[config.mk]
export PLATFORM = asap7
export DESIGN_NAME = axi4_frame_fetcher
export DESIGN_NICKNAME = d
export VERILOG_FILES = /design/src/rtl/axi4_frame_fetcher.sv
export SDC_FILE = /design/constraint.sdc
export NUM_CORES = 1
export LEC_CHECK = 0
export BUFFER_PORTS_ARGS = -buffer_cell BUFx2_ASAP7_75t_R
export CORE_UTILIZATION = 61
export CORNER = TC
export CTS_CLUSTER_DIAMETER = 30
export CTS_CLUSTER_SIZE = 8
export DETAILED_ROUTE_END_ITERATION = 8
export GPL_ROUTABILITY_DRIVEN = 0
export GPL_TIMING_DRIVEN = 0
export HOLD_SLACK_MARGIN = 5.0
export PLACE_DENSITY = 0.88
export SYNTH_ARGS = -nofsm -noshare
export SYNTH_HDL_FRONTEND = slang
export SYNTH_SLANG_ARGS = --single-unit
[constraint.sdc]
# times in ps, capacitances in fF
create_clock -name clk_100Mhz -period 1430 [get_ports clk_100Mhz]
set_input_delay 71.5 -clock clk_100Mhz [delete_from_list [all_inputs] [get_ports clk_100Mhz]]
set_output_delay 71.5 -clock clk_100Mhz [all_outputs]
set_load 3 [all_outputs]
[src/rtl/axi4_frame_fetcher.sv]
// ---------------------------------------------------------------------------
// axi4_frame_fetcher
//
// Reads one video frame from memory over an AXI4 read channel and pushes the
// returned beats into a downstream FIFO. Bursts are only requested when the
// FIFO has room for every beat already in flight plus the new burst, so the
// R channel never has to be throttled and the FIFO can never overflow.
//
// Optional feature macro: AXI_RRESP_CHECK_EN
//   defined   -> resp_err becomes sticky on any accepted beat with RRESP != OKAY
//   undefined -> RRESP is ignored and resp_err is tied low
//
// Ports
//   clk_100Mhz, rst_n      : sole clock, asynchronous active-low reset
//   frame_start/frame_base : start pulse and frame start address (IDLE only)
//   fifo_free              : free entries in the downstream FIFO
//   fifo_wr_en/_data       : FIFO write, registered one cycle after each beat
//   busy                   : high while a frame is in progress
//   frame_done             : one-cycle pulse with the last FIFO write
//   resp_err               : sticky response error flag
//   AR*/R*                 : AXI4 read address / read data channels
//   dbg_state              : current FSM state (IDLE=0, RUN=1, DRAIN=2)
//
// Handshake rule (both channels): a transfer happens on a rising clock edge
// where VALID and READY are both high. Once ARVALID is raised, ARADDR and
// ARLEN stay constant and ARVALID stays high until that edge.
// ---------------------------------------------------------------------------
module axi4_frame_fetcher #(
    parameter int ADDR_W      = 32,
    parameter int DATA_W      = 64,
    parameter int BURST_LEN   = 64,
    parameter int FRAME_BEATS = 19200,
    parameter int MAX_OUTST   = 2,
    parameter int CNT_W       = 11
) (
    input  logic              clk_100Mhz,
    input  logic              rst_n,
    input  logic              frame_start,
    input  logic [ADDR_W-1:0] frame_base,
    input  logic [CNT_W-1:0]  fifo_free,
    output logic              fifo_wr_en,
    output logic [DATA_W-1:0] fifo_wr_data,
    output logic              busy,
    output logic              frame_done,
    output logic              resp_err,
    output logic [ADDR_W-1:0] ARADDR,
    output logic              ARVALID,
    input  logic              ARREADY,
    output logic [7:0]        ARLEN,
    output logic [2:0]        ARSIZE,
    output logic [1:0]        ARBURST,
    input  logic [DATA_W-1:0] RDATA,
    input  logic [1:0]        RRESP,
    input  logic              RVALID,
    output logic              RREADY,
    input  logic              RLAST,
    output logic [1:0]        dbg_state
);

    localparam int BYTES   = DATA_W / 8;
    localparam int SIZE_L  = $clog2(BYTES);
    localparam int ALIGN_L = $clog2(BURST_LEN * BYTES);
    localparam int BEAT_W  = $clog2(FRAME_BEATS + 1);
    localparam int PEND_W  = $clog2(MAX_OUTST * BURST_LEN + 1);
    localparam int OUT_W   = $clog2(MAX_OUTST + 1);
    // Base address is aligned down to a full-burst boundary.
    localparam logic [ADDR_W-1:0] ALIGN_MASK = ~((ADDR_W'(1) << ALIGN_L) - ADDR_W'(1));

    typedef enum logic [1:0] {
        S_IDLE  = 2'd0,
        S_RUN   = 2'd1,
        S_DRAIN = 2'd2
    } state_t;

    state_t              r_state;
    logic [ADDR_W-1:0]   r_base;
    logic [ADDR_W-1:0]   r_araddr;
    logic [7:0]          r_arlen;
    logic                r_arvalid;
    logic                r_rready;
    logic                r_wr_en;
    logic [DATA_W-1:0]   r_wr_data;
    logic                r_busy;
    logic                r_frame_done;
    logic [BEAT_W-1:0]   r_req_beats;   // beats covered by accepted ARs
    logic [BEAT_W-1:0]   r_wr_beats;    // beats written to the FIFO
    logic [PEND_W-1:0]   r_pending;     // requested but not yet written
    logic [OUT_W-1:0]    r_outst;       // accepted ARs without RLAST yet

    logic [31:0]         w_remaining;
    logic [31:0]         w_burst_beats;
    logic [31:0]         w_ar_beats;
    logic                w_can_issue;
    logic                w_ar_hs;
    logic                w_r_beat;
    logic                w_r_last;
    logic                w_last_wr;
    logic                w_req_done;
    logic [OUT_W-1:0]    w_outst_nxt;
    logic [PEND_W-1:0]   w_pend_nxt;

    assign w_remaining   = 32'(FRAME_BEATS) - 32'(r_req_beats);
    assign w_burst_beats = (w_remaining > 32'(BURST_LEN)) ? 32'(BURST_LEN) : w_remaining;
    assign w_ar_beats    = 32'(r_arlen) + 32'd1;

    // The FIFO must hold every beat already reserved plus this whole burst.
    assign w_can_issue = (r_state == S_RUN) && !r_arvalid &&
                         (32'(r_outst) < 32'(MAX_OUTST)) &&
                         (32'(fifo_free) >= 32'(r_pending) + w_burst_beats);

    assign w_ar_hs    = r_arvalid && ARREADY;
    assign w_r_beat   = RVALID && r_rready;
    assign w_r_last   = w_r_beat && RLAST;
    assign w_last_wr  = w_r_beat && (32'(r_wr_beats) == 32'(FRAME_BEATS - 1));
    assign w_req_done = w_ar_hs && ((32'(r_req_beats) + w_ar_beats) == 32'(FRAME_BEATS));

    // A new AR and a closing RLAST in the same cycle cancel out.
    always_comb begin
        w_outst_nxt = r_outst;
        if (w_ar_hs && !w_r_last) begin
            w_outst_nxt = r_outst + OUT_W'(1);
        end else if (!w_ar_hs && w_r_last) begin
            w_outst_nxt = r_outst - OUT_W'(1);
        end
    end

    assign w_pend_nxt = r_pending
                      + (w_ar_hs  ? PEND_W'(w_ar_beats) : PEND_W'(0))
                      - (w_r_beat ? PEND_W'(1)          : PEND_W'(0));

    always_ff @(posedge clk_100Mhz or negedge rst_n) begin
        if (!rst_n) begin
            r_state      <= S_IDLE;
            r_base       <= '0;
            r_araddr     <= '0;
            r_arlen      <= '0;
            r_arvalid    <= 1'b0;
            r_rready     <= 1'b0;
            r_wr_en      <= 1'b0;
            r_wr_data    <= '0;
            r_busy       <= 1'b0;
            r_frame_done <= 1'b0;
            r_req_beats  <= '0;
            r_wr_beats   <= '0;
            r_pending    <= '0;
            r_outst      <= '0;
        end else begin
            r_frame_done <= 1'b0;
            r_wr_en      <= w_r_beat;
            if (w_r_beat) begin
                r_wr_data  <= RDATA;
                r_wr_beats <= r_wr_beats + BEAT_W'(1);
            end
            r_outst   <= w_outst_nxt;
            r_rready  <= (w_outst_nxt != '0);
            r_pending <= w_pend_nxt;

            if (w_ar_hs) begin
                r_arvalid   <= 1'b0;
                r_req_beats <= r_req_beats + BEAT_W'(w_ar_beats);
            end else if (w_can_issue) begin
                r_arvalid <= 1'b1;
                r_araddr  <= r_base + (ADDR_W'(r_req_beats) << SIZE_L);
                r_arlen   <= 8'(w_burst_beats - 32'd1);
            end

            case (r_state)
                S_IDLE: begin
                    if (frame_start) begin
                        r_state     <= S_RUN;
                        r_busy      <= 1'b1;
                        r_base      <= frame_base & ALIGN_MASK;
                        r_req_beats <= '0;
                        r_wr_beats  <= '0;
                        r_pending   <= '0;
                    end
                end
                S_RUN: begin
                    if (w_req_done) begin
                        r_state <= S_DRAIN;
                    end
                end
                S_DRAIN: begin
                    if (w_last_wr) begin
                        r_state      <= S_IDLE;
                        r_busy       <= 1'b0;
                        r_frame_done <= 1'b1;
                    end
                end
                default: r_state <= S_IDLE;
            endcase
        end
    end

`ifdef AXI_RRESP_CHECK_EN
    logic r_resp_err;

    always_ff @(posedge clk_100Mhz or negedge rst_n) begin
        if (!rst_n) begin
            r_resp_err <= 1'b0;
        end else if ((r_state == S_IDLE) && frame_start) begin
            r_resp_err <= 1'b0;
        end else if (w_r_beat && (RRESP != 2'b00)) begin
            r_resp_err <= 1'b1;
        end
    end

    assign resp_err = r_resp_err;
`else
    logic w_unused_rresp;
    assign w_unused_rresp = ^RRESP;
    assign resp_err       = 1'b0;
`endif

    assign ARSIZE       = 3'(SIZE_L);
    assign ARBURST      = 2'b01;
    assign ARADDR       = r_araddr;
    assign ARLEN        = r_arlen;
    assign ARVALID      = r_arvalid;
    assign RREADY       = r_rready;
    assign fifo_wr_en   = r_wr_en;
    assign fifo_wr_data = r_wr_data;
    assign busy         = r_busy;
    assign frame_done   = r_frame_done;
    assign dbg_state    = r_state;

endmodule

==> impl_metrics.py, run 1 <==
metrics = {
    "route": {
        "wl_m2_mm": 1.09,
        "viasPerCell": 7.30,
        "wl_per_cell_um": 2.14,
        "drc": 0,
        "wl_m3_mm": 1.80,
        "antenna_left": 0,
        "wl_m4_um": 547,
        "firstDrtPassIters": 6,
        "vias": 12200,
        "drtIter0Drc": 313,
        "wl_mm": 3.58,
    },
    "cts": {
        "clockBufferDepth": 2,
        "cts_setup_buffers": 0,
        "clk_pin_slew_ps": 23,
        "cts_sinks": 170,
        "clock-root-buffer": "BUFx4",
        "clk_latency_ps": 87,
        "cts_tree": "built",
        "htreeDepth": 4,
        "cts_buffers": 17,
    },
    "layout": {
        "drive_above_1_share_pct": 37.1,
        "final_core_util_pct": 76.4,
        "nets": 1671,
        "fillers": 1181,
        "syn2layout_area_growth_pct": 23.1,
        "diodes": 0,
    },
    "yosys": {
        "synth-main-ff-cell": "DFFASRHQNx1",
        "synth_area_leaders": "DFFASRHQNx1 42%, AND3x1 6.3%, AO21x1 6.0%",
        "synth_cell_types": 42,
        "synthTopCellsByCount": "170 x DFFASRHQNx1, 157 x INVx1, 111 x AND3x1, 106 x AO21x1, 75 x BUFx2",
        "synth_simple_gate_area_share_pct": 20.8,
        "ys_seq_area_share_pct": 41.9,
        "syn_inst": 1114,
        "syn_area_um2": 154,
        "synth-xor-area-share_pct": 6.79,
        "synth_most_common_cell": "DFFASRHQNx1",
        "avgSynthCellArea_um2": 0.138,
        "async_flop_share_pct": 100,
        "yosys_warnings": 1,
        "synth_comb_area_leader": "simple AND/OR/NAND/NOR gates",
        "synth_seq_cells": 170,
        "synth_fa_ha_area_share_pct": 2.78,
        "synth_compound_area_share_pct": 19.3,
        "yosysTopAreaCell": "DFFASRHQNx1",
        "synth_top_area_share_pct": 41.9,
    },
    "floorplanning": {
        "num_rows": 58,
        "start_util_pct": 62.1,
        "io_pins": 232,
        "die_area_um2": 320,
        "fp.dieW_um": 17.9,
        "fp.dieH_um": 17.9,
        "coreArea_um2": 248,
    },
    "worst_setup_path": {
        "crit_type": "flop to flop",
        "crit_path_start_kind": "flop",
        "critPathArrivalTime_ps": 824,
        "critPathRequiredTime_ps": 1509,
        "ff2ff_path_depth": 18,
        "path_max_fanout": 10,
        "endpoint_kind": "flop",
    },
    "timing": {
        "slew_viol_final": 0,
        "fin_skew_ps": 6.83,
        "slew_headroom_pct": 49.7,
        "setup_viol": 0,
        "tightest_slew_ps": 161,
        "fmax_ghz": 1.34,
        "rsz0062_at_grt": "no",
        "tns_ps": 0,
        "final_hold_viol_count": 0,
        "min_period_over_period_pct": 52.2,
        "min_period_ps": 746,
    },
    "outcome": {
        "status": "finished, final reports clean",
    },
    "power": {
        "power_density_mw_per_mm2": 4290,
        "p_leak_uw": 0.135,
        "vdd_ir_drop_max_v": 0.00187,
    },
    "global_routing": {
        "grt_max_degree": 68,
        "grt_pass1_vias": 11000,
        "grt_usage_pct": 13.4,
        "grt_overflow_total": 0,
        "grt_pass1_wl_mm": 5.58,
    },
    "worst_hold_path": {
        "holdPathStages": 3,
        "hold_path.class": "primary input to flop",
    },
    "run": {
        "max-cap-violations": 0,
    },
    "placement": {
        "dp_hpwl_mm": 2.73,
        "numPortBuffers": 211,
    },
}
report_power, final:
| part | switching [µW] | total [µW] | internal, µW |
|---|---|---|---|
| Combinational | 235 | 452 | 216 |
| Sequential | 33.2 | 233 | 200 |
| Clock | 67.3 | 128 | 60.8 |
| Total | 336 | 813 | 477 |
flip-flops by register name (all words and copies together) (netlist names):
| name | flops |
|---|---|
| fifo_wr_data | 64 |
| ARADDR | 29 |
| r_base | 23 |
| r_req_beats | 15 |
| r_wr_beats | 15 |
| r_pending | 8 |
| ARLEN | 7 |
| dbg_state | 2 |
| r_outst | 2 |
| ARVALID | 1 |
| RREADY | 1 |
| busy | 1 |
| fifo_wr_en | 1 |
| frame_done | 1 |
through the flow:
step	instances	instance area, µm²	hold WS, ps	total power [µW]	setup WS [ps]
finish	1675	189	13.0	813	684
CTS	1672	189	5.21	810	695
global route	1675	189	9.42	838	658
detailed placement	1620	181	57.8	682	699
floorplan	1291	162	50.3	593	763
global placement	1618	180	56.9	674	704
area by class of cell:
type / count / area [µm²] / area share, %
clock inverters: 14 / 2.83 / 1.49
multi-input cells: 706 / 76.4 / 40.4
flip-flops and latches: 170 / 64.4 / 34.0
clock buffers: 18 / 3.57 / 1.89
plain buffers: 79 / 5.99 / 3.16
tie cells: 179 / 7.83 / 4.14
inverters: 157 / 6.87 / 3.63
well taps: 116 / 3.38 / 1.79
repair buffers: 236 / 18.0 / 9.49
cell families after synthesis:
logic type | count (synthesis)
AND/OR/NAND/NOR | 354
AO/OA/AOI/OAI | 260
buffers and inverters | 236
flip-flops | 170
XOR/XNOR | 65
adder cells (fa/ha/maj) | 27
other | 2
path summary, 6_finish.rpt:
path                                         end            from  slack (ps)
worst max-delay path                  ARADDR[29]  r_req_beats[1]         684
max in group asynchronous       fifo_wr_data[37]           rst_n        1239
worst min register to register              busy            busy          57
worst min-delay path             fifo_wr_data[8]        RDATA[8]          13
min in group asynchronous             r_base[15]           rst_n          14
worst max register to register        ARADDR[29]  r_req_beats[1]         684
critical path, cell delays in order (launching register included):
cell,delay [ps]
DFFASRHQNx1,86
AND4x2,55
AND4x2,51
OA21x2,37
BUFx3,32
NAND2x1,16
FAx1,68
INVx1,24
AO21x1,26
NOR2x1,13
NAND2x1,15
AND4x1,33
AO31x2,26
MAJx2,27
AO221x1,35
AOI221x1,55
OR3x2,66
BUFx6f,31
AO32x1,32
layer usage:
layer  GRT usage (%)  up-vias  part of all wire (%)
M1                 -     4425                     -
M7                 0        -                     0
M6                 0        0                 0.028
M3              27.9     1095                    50
M4              4.03      177                    15
M2              30.2     6524                    30
M5              3.52        2                   4.1
placed cells by master (no fill, tap or decap), drive strengths merged, types with 11 or more instances in the layout:
cell	synthesis	routed
NOR2	42	42
AND2	54	54
NAND2	46	46
OA211	32	32
OR3	47	47
OAI21	22	22
AO21	106	106
BUF	79	333
OR5	11	11
OR2	20	20
TIEHI	1	173
OA21	25	25
INV	157	166
MAJ	17	17
OR4	12	12
AO32	18	18
XNOR2	52	52
XOR2	13	13
AND3	111	111
DFFASRHQN	170	170
AOI21	11	11
what timing repair did:
item                      in CTS  in global routing
hold buffers                  20                  3
resized for setup              0                  0
hold endpoints to repair      68                  3
No activity file was read; power rests on OpenSTA's default activity.
==> inputs of run 2 (changes only) <==
ABC_AREA = 1   (was unset)
CORE_UTILIZATION = 52   (was 61)
PLACE_DENSITY = 0.79   (was 0.88)
clock period = 670 ps   (was 1430 ps; I/O delays follow)
==> run 2 against run 1 <==
Compared with the run above:
- fmax up 16%
- total power rose to 2.7 times the previous value
- sequential share of layout area down 3.0 points
- die area up 19%
- core utilization down 7.5 points
- critical path depth down 1
==> impl_metrics.py, run 2 <==
metrics = {
    "worst_setup_path": {
        "endpoint_kind": "flop",
        "path_max_fanout": 7,
        "crit_path_start_kind": "flop",
        "critPathArrivalTime_ps": 709,
        "critPathRequiredTime_ps": 736,
        "crit_type": "flop to flop",
    },
    "route": {
        "wl_m4_um": 434,
        "antenna_left": 0,
        "wl_per_cell_um": 1.86,
        "vias": 12100,
        "wl_m2_mm": 1.15,
        "drc": 0,
        "dr.max_layer_used": "M6",
        "drtIter0Drc": 239,
        "wl_mm": 3.53,
        "firstDrtPassIters": 4,
        "wl_m3_mm": 1.79,
        "viasPerCell": 6.40,
    },
    "cts": {
        "clock-root-buffer": "BUFx4",
        "cts_tree": "built",
        "cts_buffers": 17,
        "clk_pin_slew_ps": 18,
        "htreeDepth": 4,
        "clockBufferDepth": 2,
        "clk_latency_ps": 87,
        "cts_sinks": 170,
    },
    "yosys": {
        "yosysTopAreaCell": "DFFASRHQNx1",
        "synth_area_leaders": "DFFASRHQNx1 41%, AO21x1 6.7%, INVx1 5.5%",
        "ys_seq_area_share_pct": 40.6,
        "syn_area_um2": 159,
        "syn_inst": 1139,
        "synth_most_common_cell": "INVx1",
        "synth_top_area_share_pct": 40.6,
        "yosys_warnings": 1,
        "synth_cell_types": 41,
        "avgSynthCellArea_um2": 0.139,
        "synth_seq_cells": 170,
        "synth-main-ff-cell": "DFFASRHQNx1",
        "synthTopCellsByCount": "201 x INVx1, 170 x DFFASRHQNx1, 122 x AO21x1, 94 x AND3x1, 80 x NOR2x1",
        "async_flop_share_pct": 100,
    },
    "run": {
        "max-cap-violations": 0,
    },
    "global_routing": {
        "grt_max_degree": 73,
        "grt_overflow_total": 0,
        "grt_usage_pct": 11.5,
        "grt_pass1_vias": 11600,
        "grt_pass1_wl_mm": 5.71,
    },
    "outcome": {
        "status": "finished, final reports clean",
    },
    "floorplanning": {
        "die_area_um2": 379,
        "coreArea_um2": 301,
        "io_pins": 232,
        "fp.dieH_um": 19.5,
        "fp.dieW_um": 19.5,
        "num_rows": 64,
        "start_util_pct": 52.7,
    },
    "layout": {
        "final_area_um2": 208,
        "nets": 1881,
        "final_core_util_pct": 68.9,
        "fillers": 1398,
        "largest_register_ff_count": 64,
        "mostFrequentLayoutCells": "465 x BUFx2, 200 x INVx1, 173 x TIEHIx1",
        "mostFrequentLayoutCell": "BUFx2",
        "drive_above_1_share_pct": 39.8,
        "diodes": 0,
        "syn2layout_area_growth_pct": 30.8,
    },
    "timing": {
        "tightest_slew_ps": 225,
        "min_period_over_period_pct": 96.0,
        "fmax_ghz": 1.55,
        "rsz0062_at_grt": "no",
        "min_period_ps": 643,
        "tns_ps": 0,
        "setup_viol": 0,
        "slew_viol_final": 0,
        "fin_skew_ps": 6.19,
        "slew_headroom_pct": 29.6,
        "final_hold_viol_count": 0,
    },
    "power": {
        "p_total_uw": 2190,
        "p_leak_uw": 0.158,
        "power_density_mw_per_mm2": 10500,
        "vdd_ir_drop_max_v": 0.00479,
    },
    "placement": {
        "numPortBuffers": 211,
        "place_area_um2": 187,
        "dp_hpwl_mm": 2.48,
    },
    "worst_hold_path": {
        "hold_path.class": "primary input to asynchronous set/reset pin",
    },
}
-- run 2: through the flow --
stage          worst slack [ps]  hold slack, ps  instances
6_report                   26.8            7.70       1897
5_1_grt                    5.13            7.11       1897
4_1_cts                    18.5            6.44       1894
3_5_place_dp               24.4            51.5       1657
3_3_place_gp               26.8            57.1       1655
2_1_floorplan              65.6            12.3       1316
-- run 2: final timing paths --
path	from	end	slack (ps)	depth (start not counted)
setup reg to reg	ARLEN[0]	dbg_state[1]	27	17
max in group asynchronous	rst_n	ARADDR[6]	561	5
setup / recovery	ARLEN[0]	dbg_state[1]	27	17
hold / removal	rst_n	r_base[26]	8	5
min in group clk_100Mhz	RDATA[16]	fifo_wr_data[16]	13	5
hold reg to reg	busy	busy	59	1
-- run 2: repair_timing --
item	CTS	global route
resized for setup	0	1
setup buffers	0	2
setup endpoints to repair	0	30
endpoints found under the hold margin	138	1
hold buffers	205	1
-- run 2: per-layer routing --
metal,track usage [%],vias to the layer above
M1,-,4601
M2,24.9,6454
M3,24.1,920
M4,3.95,166
M5,3.35,4
M6,0,0
M7,0,-
-- run 2: critical path, cell delays in order, from the launching register on --
cell and delay [ps]:
DFFASRHQNx1 54, BUFx2 35, XNOR2x2 51, FAx1 34, FAx1 33, FAx1 29
INVx1 25, MAJx2 34, OA21x2 26, OR3x1 32, AO22x1 33, FAx1 53
AND4x1 38, AND5x1 39, AND4x1 30, AND3x1 26, AO21x1 25, AO21x1 20
-- run 2: layout make-up --
type | count | area (µm²) | share of cell area, %
clock buffer | 23 | 4.37 | 2.11
inverter | 209 | 9.29 | 4.47
tap | 128 | 3.73 | 1.80
tie | 179 | 7.83 | 3.77
buffer | 66 | 6.82 | 3.28
sequential | 170 | 64.4 | 31.0
clock inverter | 9 | 1.53 | 0.737
multi-input combinational | 692 | 78.2 | 37.7
timing repair buffer | 421 | 31.5 | 15.2
-- run 2: kinds of logic after synthesis --
kind of cell    count (synthesis)  synth area share (%)
compound gates                250                  16.0
xor+xnor                       47                  4.75
fa+ha+maj                      14                  1.62
buf+inv                       275                  10.1
flops                         170                  40.6
other cells                     2                0.0551
simple gates                  381                  26.9
-- run 2: report_power, final --
part	internal [µW]	total, µW	leakage [µW]	switching, µW
Clock	141	264	0.00755	123
Sequential	445	523	0.0301	77.0
Combinational	629	1400	0.120	771
Total	1220	2190	0.158	971
